<file path="config.mk">
export PLATFORM = asap7
export DESIGN_NAME = instr_fetch
export DESIGN_NICKNAME = d
export VERILOG_FILES = /design/src/rtl/instr_fetch.sv
export SDC_FILE = /design/constraint.sdc
export NUM_CORES = 1
export LEC_CHECK = 0
export BUFFER_PORTS_ARGS = -buffer_cell BUFx2_ASAP7_75t_R
export CAP_MARGIN = 25
export CORE_MARGIN = 1
export CORE_UTILIZATION = 45
export CORNER = TC
export DETAILED_ROUTE_END_ITERATION = 8
export PLACE_DENSITY_LB_ADDON = 0.12
export SLEW_MARGIN = 15
export SYNTH_ARGS = -nofsm -noshare
export SYNTH_HDL_FRONTEND = slang
export SYNTH_SLANG_ARGS = --single-unit
</file>
<file path="constraint.sdc">
# times in ps, capacitances in fF
create_clock -name clk -period 850 [get_ports clk]
set_clock_uncertainty 5 [all_clocks]
set_input_delay 127.5 -clock clk [delete_from_list [all_inputs] [get_ports clk]]
set_output_delay 127.5 -clock clk [all_outputs]
set_load 10 [all_outputs]
</file>
<file path="src/rtl/instr_fetch.sv">
// Single-issue instruction fetch stage: PC, instruction-memory request, held instruction, next-PC select.
// Define FETCH_PERF_CNT_EN to build the accepted/redirected instruction counters.
module instr_fetch #(
    parameter logic [31:0] RESET_PC = 32'h0000_0000
) (
    input  logic        clk,
    input  logic        rst_n,
    output logic        imem_req,
    output logic [31:0] imem_addr,
    input  logic        imem_ack,
    input  logic [31:0] imem_rdata,
    output logic        instr_valid,
    input  logic        instr_ready,
    output logic [31:0] instr,
    output logic [5:0]  opcode,
    output logic [31:0] pc,
    output logic [31:0] pc_plus4,
    input  logic        Jump,
    input  logic        BEQ,
    input  logic        BNE,
    input  logic        Zero,
    output logic [31:0] instr_count,
    output logic [31:0] redirect_count
);

    // Bit 0 is the memory request and bit 1 the valid flag, so both outputs come straight off a flop.
    typedef enum logic [1:0] {
        IDLE  = 2'b00,
        FETCH = 2'b01,
        HOLD  = 2'b10
    } state_t;

    state_t      state, state_nxt;
    logic        fetch_done;
    logic        accept;
    logic [31:0] next_pc;
    logic        redirect;
    logic [31:0] br_offset;
    logic [31:0] br_target;
    logic [31:0] jump_target;
    logic        br_taken;

    assign fetch_done = (state == FETCH) && imem_ack;
    assign accept     = (state == HOLD) && instr_ready;

    // NOTE: sequential state uses non-blocking assignments so every flop samples pre-edge values.
    always_ff @(posedge clk or negedge rst_n) begin
        if (!rst_n) begin
            state <= IDLE;
        end else begin
            state <= state_nxt;
        end
    end

    // NOTE: every signal driven here gets a default first, otherwise a latch is inferred.
    always_comb begin
        state_nxt = state;
        unique case (state)
            IDLE:    state_nxt = FETCH;
            FETCH:   if (imem_ack) state_nxt = HOLD;
            HOLD:    if (instr_ready) state_nxt = FETCH;
            default: state_nxt = IDLE;
        endcase
    end

    always_comb begin
        imem_req    = state[0];
        instr_valid = state[1];
    end

    assign pc_plus4    = pc + 32'd4;
    assign br_offset   = {{14{instr[15]}}, instr[15:0], 2'b00};
    assign br_target   = pc_plus4 + br_offset;
    assign jump_target = {pc_plus4[31:28], instr[25:0], 2'b00};
    assign br_taken    = (BEQ && Zero) || (BNE && !Zero);

    always_comb begin
        next_pc  = pc_plus4;
        redirect = 1'b0;
        if (Jump) begin
            next_pc  = jump_target;
            redirect = 1'b1;
        end else if (br_taken) begin
            next_pc  = br_target;
            redirect = 1'b1;
        end
    end

    always_ff @(posedge clk or negedge rst_n) begin
        if (!rst_n) begin
            pc    <= RESET_PC;
            instr <= '0;
        end else begin
            if (fetch_done) instr <= imem_rdata;
            if (accept)     pc    <= next_pc;
        end
    end

    assign imem_addr = pc;
    assign opcode    = instr[31:26];

`ifdef FETCH_PERF_CNT_EN
    always_ff @(posedge clk or negedge rst_n) begin
        if (!rst_n) begin
            instr_count    <= '0;
            redirect_count <= '0;
        end else if (accept) begin
            instr_count <= instr_count + 32'd1;
            if (redirect) redirect_count <= redirect_count + 32'd1;
        end
    end
`else
    assign instr_count    = '0;
    assign redirect_count = '0;
`endif

endmodule

</file>
==> results.sh, run 1 <==
export IMPL_synth_seq_cells=64
export IMPL_reg2reg_slack_ps=235
export IMPL_wl_per_cell_um=2.21
export IMPL_tns_ps=0
export IMPL_final_core_util=0.514
export IMPL_h_tree_depth=3
export IMPL_dp_hpwl_um=1860
export IMPL_vias_per_cell=7.12
export IMPL_port_buffers=169
export IMPL_end_kind="primary output"
export IMPL_max_cap_violations=0
export IMPL_cts_buffer_depth=2
export IMPL_syn_area_sq_um=97.6
export IMPL_die_h_um=16.7
export IMPL_grt_max_degree=65
export IMPL_yosys_warnings=1
export IMPL_die_w_um=16.7
export IMPL_slew_headroom=0.213
export IMPL_hold_class="flop to flop"
export IMPL_synth_cells=832
export IMPL_placementRows=54
export IMPL_cts_resized=0
export IMPL_setup_viol=0
export IMPL_nets=1039
export IMPL_cp_slowest_cell="DFFASRHQNx1"
export IMPL_first_pass_iters=4
export IMPL_cp_start_kind="flop"
export IMPL_path_delay_family="simple AND/OR/NAND/NOR gates"
export IMPL_min_path_cells=1
export IMPL_r2r_cells=13
export IMPL_cp_cell_sequence="OR5x1 -> OR3x1 -> BUFx3 -> OR5x1 -> OR3x1 -> OR3x1 -> NOR2x1 -> XNOR2x2 -> BUFx2"
export IMPL_drc=0
export IMPL_totalWireLength_um=2450
export IMPL_design_die_area_sq_um=280
export IMPL_slowest_delay_ps=105
export IMPL_critical_path_class="flop to primary output"
export IMPL_nFillCells=1288
export IMPL_cts_tree="built"
export IMPL_ys_types=44
export IMPL_ant_nets=0
export IMPL_worstPathArrival_ps=590
export IMPL_grt_pass1_vias=7196
export IMPL_final_cell_mix="BUFx2 (169), INVx1 (91), AO21x1 (75)"
export IMPL_grt_use_total=0.103
export IMPL_period_minus_slack_ps=722
export IMPL_path_max_fanout=14
export IMPL_critPathBufInv=2
export IMPL_grt_pass1_wl_um=3700
export IMPL_p_leak_uw=0.0747
export IMPL_postSynthAreaPerCell_sq_um=0.117
export IMPL_fin_crit_sh=0.850
export IMPL_drt_iter0_drc=159
export IMPL_max_freq_mhz=1380
export IMPL_ir_drop_uv=2970
export IMPL_rsz0062_at_grt="no"
export IMPL_status="complete, no violations"
export IMPL_clkSinkCount=64
export IMPL_cp_data_required_time_ps=718
export IMPL_timing_rr_start="imem_addr[2]"
export IMPL_grt_overflow=0
export IMPL_ys_seq_area_frac=0.248
export IMPL_hold_buffers=0
export IMPL_timing_rr_end="imem_addr[30]"
export IMPL_io_pins=240
export IMPL_antennaDiodeCount=0
export IMPL_slew_viol_final=0
export IMPL_synthToLayoutAreaGrowth_pct=12.8
export IMPL_async_reset_ff_frac=1.00
export IMPL_worstSkewPairLatency_ps=67
export IMPL_core_area_sq_um=214
export IMPL_power_density_nw_per_um2=12200
export IMPL_worst_slew_pin_slew_ps=252
export IMPL_finalHoldViolCount=0
export IMPL_yosys_most_used_dff="DFFASRHQNx1"
export IMPL_layout_commonest_cell="BUFx2"
export IMPL_root_buffer="BUFx4"
export IMPL_cp_common_cell="OR3x1"
export IMPL_globalplace_congestion=0.584
export IMPL_cts_made_buffers=9
export IMPL_whs_endpoint="imem_addr[16]"
export IMPL_start_util=0.456
export IMPL_postCtsSetupBuffers=0
export IMPL_drive_gt1_frac=0.361
export IMPL_clk_pin_slew_worst_paths_ps=26
export IMPL_min_from="imem_addr[16]"
export IMPL_vias=7899
## sequential cells by signal, summed over array words and instances (netlist names)
register   cells
instr         32
state          2
imem_addr     30
## synthesized netlist by cell type, types with 10 or more instances
| library cell | count | area, sq um |
|---|---|---|
| OAI21x1 | 14 | 1.63 |
| OR5x1 | 12 | 1.40 |
| NOR2x1 | 56 | 4.90 |
| MAJx2 | 10 | 1.31 |
| OA21x2 | 38 | 3.88 |
| AND3x1 | 24 | 2.10 |
| OR2x2 | 18 | 1.57 |
| INVx1 | 91 | 3.98 |
| XNOR2x2 | 41 | 6.58 |
| AO221x1 | 19 | 2.77 |
| OR4x1 | 27 | 2.76 |
| AND2x2 | 26 | 2.27 |
| DFFASRHQNx1 | 64 | 24.3 |
| AO32x1 | 11 | 1.28 |
| AO21x1 | 75 | 6.56 |
| OA211x2 | 14 | 1.63 |
| OR3x1 | 29 | 2.54 |
| BUFx2 | 146 | 10.6 |
| AOI21x1 | 12 | 1.40 |
| NAND2x1 | 28 | 2.45 |
## per-layer routing
metal  global-route usage  vias up  routed length [um]
M1                      -     2939                   -
M2                  0.244     4248                 964
M3                  0.191      567                1100
M4                 0.0389      145                 282
M5                 0.0327        0                 104
M6                      0        0                   0
M7                      0        -                   0
## worst reg2reg max path: stages, from the launching register on
cell and delay [ps]:
DFFASRHQNx1 105, OR5x1 86, OR3x1 41, BUFx3 31, OR3x1 47, NAND2x1 43, AND3x1 41, AND3x1 26
AND3x1 28, OAI21x1 16, AO32x1 43, AO22x1 37, OR4x1 38, AND5x1 26
## worst max-delay path by stage
stage               depth (start not counted)  slack [ps]         start            end
floorplan                                  16         190  imem_addr[2]  imem_addr[31]
global placement                            9         208  imem_addr[2]   pc_plus4[31]
detailed placement                          9         203  imem_addr[2]   pc_plus4[31]
CTS                                         9         126  imem_addr[2]   pc_plus4[31]
global route                                9         108  imem_addr[2]   pc_plus4[31]
finish                                      9         128  imem_addr[2]   pc_plus4[31]
## per-stage QoR
stage	hold slack (ps)	instances	worst slack (ps)	total power, uW	area [sq um]
2_1_floorplan	58.8	964	190	1160	103
6_report	63.6	1110	128	1350	110
3_5_place_dp	63.9	1094	203	1280	108
5_1_grt	64.3	1110	108	1390	110
4_1_cts	63.0	1110	126	1350	110
3_3_place_gp	63.7	1094	208	1280	108
## power breakdown
| group | internal [uW] | total [uW] | switching [uW] | leakage, uW |
|---|---|---|---|---|
| clock | 24.6 | 67.4 | 42.8 | 0.00201 |
| combinational | 364 | 1060 | 695 | 0.0615 |
| sequential | 150 | 220 | 69.9 | 0.0112 |
## layout make-up
class	count	area [sq um]	area share
clock inverters	7	1.37	0.0124
repair buffers	175	12.8	0.117
well taps	108	3.15	0.0286
multi-input cells	519	57.6	0.523
tie cells	134	5.86	0.0532
clock buffers	9	0.919	0.00834
inverters	94	4.16	0.0377
flip-flops and latches	64	24.3	0.220
## kinds of logic (layout without fill, tap and decap cells)
| kind of cell | Yosys count | after routing | share of synthesized area |
|---|---|---|---|
| adder cells (fa/ha/maj) | 12 | 12 | 0.0176 |
| XOR/XNOR | 53 | 53 | 0.0879 |
| other | 2 | 134 | 0.000896 |
| buffers and inverters | 247 | 285 | 0.161 |
| AO/OA/AOI/OAI | 214 | 214 | 0.251 |
| AND/OR/NAND/NOR | 240 | 240 | 0.233 |
| flip-flops | 64 | 64 | 0.248 |
(Power assumes the default switching activity.)
==> inputs of run 2 (changes only) <==
==> constraint.sdc (replaced) <==
# times in ps, capacitances in fF
create_clock -name clk -period 685 [get_ports clk]
set_clock_uncertainty 5 [all_clocks]
set_input_delay 102.75 -clock clk [delete_from_list [all_inputs] [get_ports clk]]
set_output_delay 102.75 -clock clk [all_outputs]
set_load 10 [all_outputs]
==> run 2 against run 1 <==
Sequential share of layout area decreased by 0.055 points. Final cell count increased by 0.99%. Register-to-register slack got worse by 160 ps. Count of clock-buffer cells in the layout unchanged. Design area increased by 0.25%. Critical path depth decreased by 1. Via count increased by 1.9%. Wire length increased by 3.0%.
==> results.sh, run 2 (synthesis results as in run 1) <==
export IMPL_status="complete, no violations"
export IMPL_h_tree_depth=3
export IMPL_die_w_um=16.7
export IMPL_cts_buffer_depth=2
export IMPL_cts_resized=0
export IMPL_hold_class="input pin to flop"
export IMPL_end_kind="primary output"
export IMPL_port_buffers=169
export IMPL_first_pass_iters=4
export IMPL_finalHoldViolCount=0
export IMPL_setup_viol=0
export IMPL_drive_gt1_frac=0.368
export IMPL_vias=8053
export IMPL_grt_pass1_vias=7271
export IMPL_p_leak_uw=0.0760
export IMPL_postLayoutCellArea_sq_um=110
export IMPL_regMostFlops="instr"
export IMPL_cp_start_kind="flop"
export IMPL_slew_headroom=0.257
export IMPL_synthToLayoutAreaGrowth_pct=13.1
export IMPL_totalWireLength_um=2530
export IMPL_placementRows=54
export IMPL_wl_per_cell_um=2.25
export IMPL_tns_ps=0
export IMPL_root_buffer="BUFx4"
export IMPL_globalplace_congestion=0.592
export IMPL_cts_made_buffers=9
export IMPL_final_core_util=0.516
export IMPL_io_pins=240
export IMPL_grt_use_total=0.106
export IMPL_r2r_cells=13
export IMPL_path_max_fanout=8
export IMPL_antennaDiodeCount=0
export IMPL_placed_area_sq_um=108
export IMPL_drc=0
export IMPL_p_int_uw=678
export IMPL_clk_pin_slew_worst_paths_ps=27
export IMPL_cts_tree="built"
export IMPL_die_h_um=16.7
export IMPL_p_seq_frac=0.160
export IMPL_p_clk_frac=0.048
export IMPL_worst_slew_pin_slew_ps=238
export IMPL_vias_per_cell=7.18
export IMPL_timing_rr_end="imem_addr[30]"
export IMPL_core_area_sq_um=214
export IMPL_grt_max_degree=65
export IMPL_timing_rr_start="imem_addr[4]"
export IMPL_drt_iter0_drc=183
export IMPL_power_density_nw_per_um2=15200
export IMPL_whs_ps=48.4
export IMPL_ir_drop_uv=3410
export IMPL_max_cap_violations=0
export IMPL_p_comb_frac=0.792
export IMPL_dp_hpwl_um=1900
export IMPL_design_die_area_sq_um=280
export IMPL_grt_overflow=0
export IMPL_start_util=0.456
export IMPL_ant_nets=0
export IMPL_cp_data_required_time_ps=577
export IMPL_layout_commonest_cell="BUFx2"
export IMPL_grt_pass1_wl_um=3790
export IMPL_crit_path_start="imem_addr[4]"
export IMPL_critPathCapture="pc_plus4[31]"
export IMPL_switching_share=0.598
export IMPL_max_freq_mhz=1500
export IMPL_critical_path_class="flop to primary output"
export IMPL_worstSkewPairLatency_ps=67
export IMPL_nets=1050
export IMPL_clkSinkCount=64
export IMPL_final_cell_mix="BUFx2 (169), INVx1 (91), AO21x1 (75)"
export IMPL_largest_register_ffs=32
export IMPL_nFillCells=1296
export IMPL_hold_buffers=0
export IMPL_fin_crit_sh=0.973
export IMPL_worstPathArrival_ps=559
export IMPL_reg2reg_slack_ps=77
export IMPL_period_minus_slack_ps=667
export IMPL_slew_viol_final=0
export IMPL_rsz0062_at_grt="no"
export IMPL_p_sw_uw=1010
run 2: cell types whose count changed in the layout (fill, tap and decap cells not counted), sizes merged:
cell / before / now
BUF: 184 / 195
CKINVDC: 3 / 0
INV: 98 / 101
run 2: layout make-up:
class | instances | area [sq um] | share of cell area
Multi-Input combinational cell | 519 | 57.6 | 0.522
Clock buffer | 9 | 0.919 | 0.00832
Tap cell | 108 | 3.15 | 0.0285
Timing Repair Buffer | 186 | 13.8 | 0.125
Inverter | 94 | 4.16 | 0.0376
Sequential cell | 64 | 24.3 | 0.220
Tie cell | 134 | 5.86 | 0.0531
Clock inverter | 7 | 0.685 | 0.00621
run 2: critical path, cell delays in order (launching register included):
cell and delay (ps):
DFFASRHQNx1 91, OR5x1 83, OR3x1 51, OR5x1 60, OR3x1 48, OR3x1 53, NOR2x1 23, XNOR2x2 42
BUFx2 37
run 2: power groups by stage:
stage	Combinational, uW	Sequential [uW]	Clock [uW]
2_1_floorplan	1200	241	0
3_3_place_gp	1320	275	0
3_5_place_dp	1320	275	0
4_1_cts	1320	271	82.4
5_1_grt	1380	274	86.4
6_report	1330	269	80.9
run 2: through the flow:
stage | std cells | total power [uW] | setup slack [ps]
floorplan | 964 | 1440 | 25.2
global placement | 1096 | 1590 | 76.2
detailed placement | 1096 | 1590 | 67.7
CTS | 1112 | 1680 | 1.69
global route | 1121 | 1740 | 1.64
finish | 1121 | 1680 | 18.5
run 2: how the worst min path moves through the flow:
stage | slack (ps) | to | cells after the start | startpoint
6_report | 48 | instr[19] | 2 | imem_rdata[19]
5_1_grt | 42 | instr[30] | 2 | imem_rdata[30]
4_1_cts | 46 | instr[27] | 2 | imem_rdata[27]
3_5_place_dp | 64 | imem_addr[16] | 1 | imem_addr[16]
3_3_place_gp | 64 | imem_addr[16] | 1 | imem_addr[16]
2_1_floorplan | 59 | imem_addr[16] | 1 | imem_addr[16]
run 2: layer usage:
layer	wire length, um	vias up	global-route usage
M2	963	4361	0.248
M5	109	2	0.0339
M1	-	2962	-
M7	0	-	0
M3	1150	591	0.197
M6	3	0	0
M4	302	137	0.0395
run 2: timing repair:
item,CTS,global route
endpoints found under the setup margin,0,1
setup buffers,0,9
endpoints found under the hold margin,0,0
==> inputs of run 3 (changes only) <==
--- a/config.mk
+++ b/config.mk
@@ -11,6 +11,7 @@
 export CORE_UTILIZATION = 45
 export CORNER = TC
 export DETAILED_ROUTE_END_ITERATION = 8
+export MAX_ROUTING_LAYER = M5
 export PLACE_DENSITY_LB_ADDON = 0.12
 export SLEW_MARGIN = 15
 export SYNTH_ARGS = -nofsm -noshare
==> run 3 against run 2 <==
Global-route usage grew 3.3 points. Combinational power about the same. Critical path depth unchanged. Die area unchanged. Non-clock buffer count shrank 3. Register-to-register slack improved by 7 ps. Design area shrank 0.22%. Critical endpoint unchanged. Largest power group unchanged. Highest routed layer is now M5.
==> results.sh, run 3 (synthesis results as in run 1) <==
export IMPL_synthToLayoutAreaGrowth_pct=12.8
export IMPL_slew_viol_final=0
export IMPL_max_cap_violations=0
export IMPL_h_tree_depth=3
export IMPL_cts_buffer_depth=2
export IMPL_totalWireLength_um=2550
export IMPL_dp_hpwl_um=1910
export IMPL_clkSinkCount=64
export IMPL_largest_register_ffs=32
export IMPL_ir_drop_uv=3330
export IMPL_cp_start_kind="flop"
export IMPL_wl_per_cell_um=2.28
export IMPL_worstPathArrival_ps=552
export IMPL_core_area_sq_um=214
export IMPL_placementRows=54
export IMPL_root_buffer="BUFx4"
export IMPL_grt_pass1_vias=7233
export IMPL_switching_share=0.598
export IMPL_r2r_cells=13
export IMPL_drive_gt1_frac=0.367
export IMPL_cp_cell_sequence="OR5x2 -> OR3x1 -> OR5x1 -> OR3x1 -> OR3x1 -> NOR2x1 -> XNOR2x2 -> BUFx2"
export IMPL_placed_area_sq_um=108
export IMPL_hold_class="input pin to flop"
export IMPL_path_max_fanout=8
export IMPL_drt_iter0_drc=222
export IMPL_postLayoutCellArea_sq_um=110
export IMPL_tns_ps=0
export IMPL_max_freq_mhz=1510
export IMPL_nets=1047
export IMPL_cp_slowest_cell="DFFASRHQNx1"
export IMPL_io_pins=240
export IMPL_hold_buffers=0
export IMPL_vias=7986
export IMPL_cp_data_required_time_ps=577
export IMPL_slew_headroom=0.223
export IMPL_end_kind="primary output"
export IMPL_finalHoldViolCount=0
export IMPL_timing_rr_start="imem_addr[4]"
export IMPL_cp_common_cell="OR3x1"
export IMPL_design_die_area_sq_um=280
export IMPL_timing_rr_end="imem_addr[30]"
export IMPL_nFillCells=1279
export IMPL_status="complete, no violations"
export IMPL_grt_use_total=0.139
export IMPL_globalplace_congestion=0.675
export IMPL_power_density_nw_per_um2=15300
export IMPL_dr_wl_m4_um=258
export IMPL_die_w_um=16.7
export IMPL_p_clk_frac=0.048
export IMPL_whs_endpoint="instr[31]"
export IMPL_die_h_um=16.7
export IMPL_min_from="imem_rdata[31]"
export IMPL_period_minus_slack_ps=660
export IMPL_first_pass_iters=6
export IMPL_ant_nets=0
export IMPL_p_int_uw=675
export IMPL_p_sw_uw=1010
export IMPL_start_util=0.456
export IMPL_critical_path_class="flop to primary output"
export IMPL_antennaDiodeCount=0
export IMPL_grt_max_degree=65
export IMPL_regMostFlops="instr"
export IMPL_slowest_delay_ps=91
export IMPL_fin_crit_sh=0.964
export IMPL_drc=0
export IMPL_min_path_cells=2
export IMPL_cts_tree="built"
export IMPL_port_buffers=169
export IMPL_rsz0062_at_grt="no"
export IMPL_grt_pass1_wl_um=3830
export IMPL_worstSkewPairLatency_ps=65
export IMPL_p_leak_uw=0.0756
export IMPL_route_m3_wl_um=1150
export IMPL_wl_m2_um=1030
export IMPL_final_cell_mix="BUFx2 (169), INVx1 (91), AO21x1 (75)"
export IMPL_setup_viol=0
export IMPL_p_comb_frac=0.792
export IMPL_grt_overflow=0
export IMPL_vias_per_cell=7.14
export IMPL_cts_made_buffers=9
export IMPL_p_seq_frac=0.160
export IMPL_reg2reg_slack_ps=84
export IMPL_layout_commonest_cell="BUFx2"
export IMPL_clk_pin_slew_worst_paths_ps=27
export IMPL_worst_slew_pin_slew_ps=249
run 3: worst max path at each step:
stage / end / start / slack, ps / depth (start not counted)
2_1_floorplan: imem_addr[31] / imem_addr[2] / 25 / 16
3_3_place_gp: imem_addr[30] / imem_addr[2] / 76 / 13
3_5_place_dp: imem_addr[30] / imem_addr[2] / 66 / 13
4_1_cts: pc_plus4[31] / imem_addr[2] / 2 / 8
5_1_grt: pc_plus4[31] / imem_addr[4] / 6 / 8
6_report: pc_plus4[31] / imem_addr[4] / 25 / 8
run 3: final cells by class:
| type | instances | area (sq um) | area share |
|---|---|---|---|
| timing repair buffer | 183 | 13.5 | 0.123 |
| inverter | 94 | 4.16 | 0.0377 |
| tie | 134 | 5.86 | 0.0532 |
| tap | 108 | 3.15 | 0.0286 |
| clock buffer | 9 | 0.919 | 0.00834 |
| clock inverter | 7 | 0.685 | 0.00622 |
| multi-input combinational | 519 | 57.6 | 0.523 |
| sequential | 64 | 24.3 | 0.220 |
run 3: through the flow:
step / setup slack [ps] / hold slack [ps] / total power [uW] / util / std cells
floorplan: 25.2 / 58.8 / 1440 / - / 964
global placement: 76.4 / 63.8 / 1590 / 0.504 / 1096
detailed placement: 66.1 / 64.2 / 1590 / 0.504 / 1096
CTS: 1.68 / 46.1 / 1680 / 0.512 / 1112
global route: 5.87 / 43.2 / 1730 / 0.515 / 1118
finish: 24.8 / 48.6 / 1680 / 0.515 / 1118
run 3: power by group through the flow:
stage	sequential (uW)	clock, uW	combinational (uW)
after floorplan	241	0	1200
after global placement	275	0	1320
after detailed placement	275	0	1320
after CTS	272	83.0	1320
after global routing	274	86.6	1370
final	269	81.5	1330
run 3: worst max-delay path, delay by kind of cell, from the launching register on:
family	cells	cell delay [ps]
xor+xnor	1	42
buf+inv	1	37
flops	1	91
simple gates	6	312
run 3: metal layers:
layer	track usage	up-vias	part of all wire
M1	-	2958	-
M2	0.256	4264	0.40
M3	0.201	622	0.45
M4	0.0325	142	0.10
M5	0.0360	0	0.046
M6	-	0	0
M7	-	-	0
run 3: repair_timing:
item,4_1_cts,5_1_grt
setup buffers,0,6
resized for setup,0,1
setup endpoints to repair,0,1
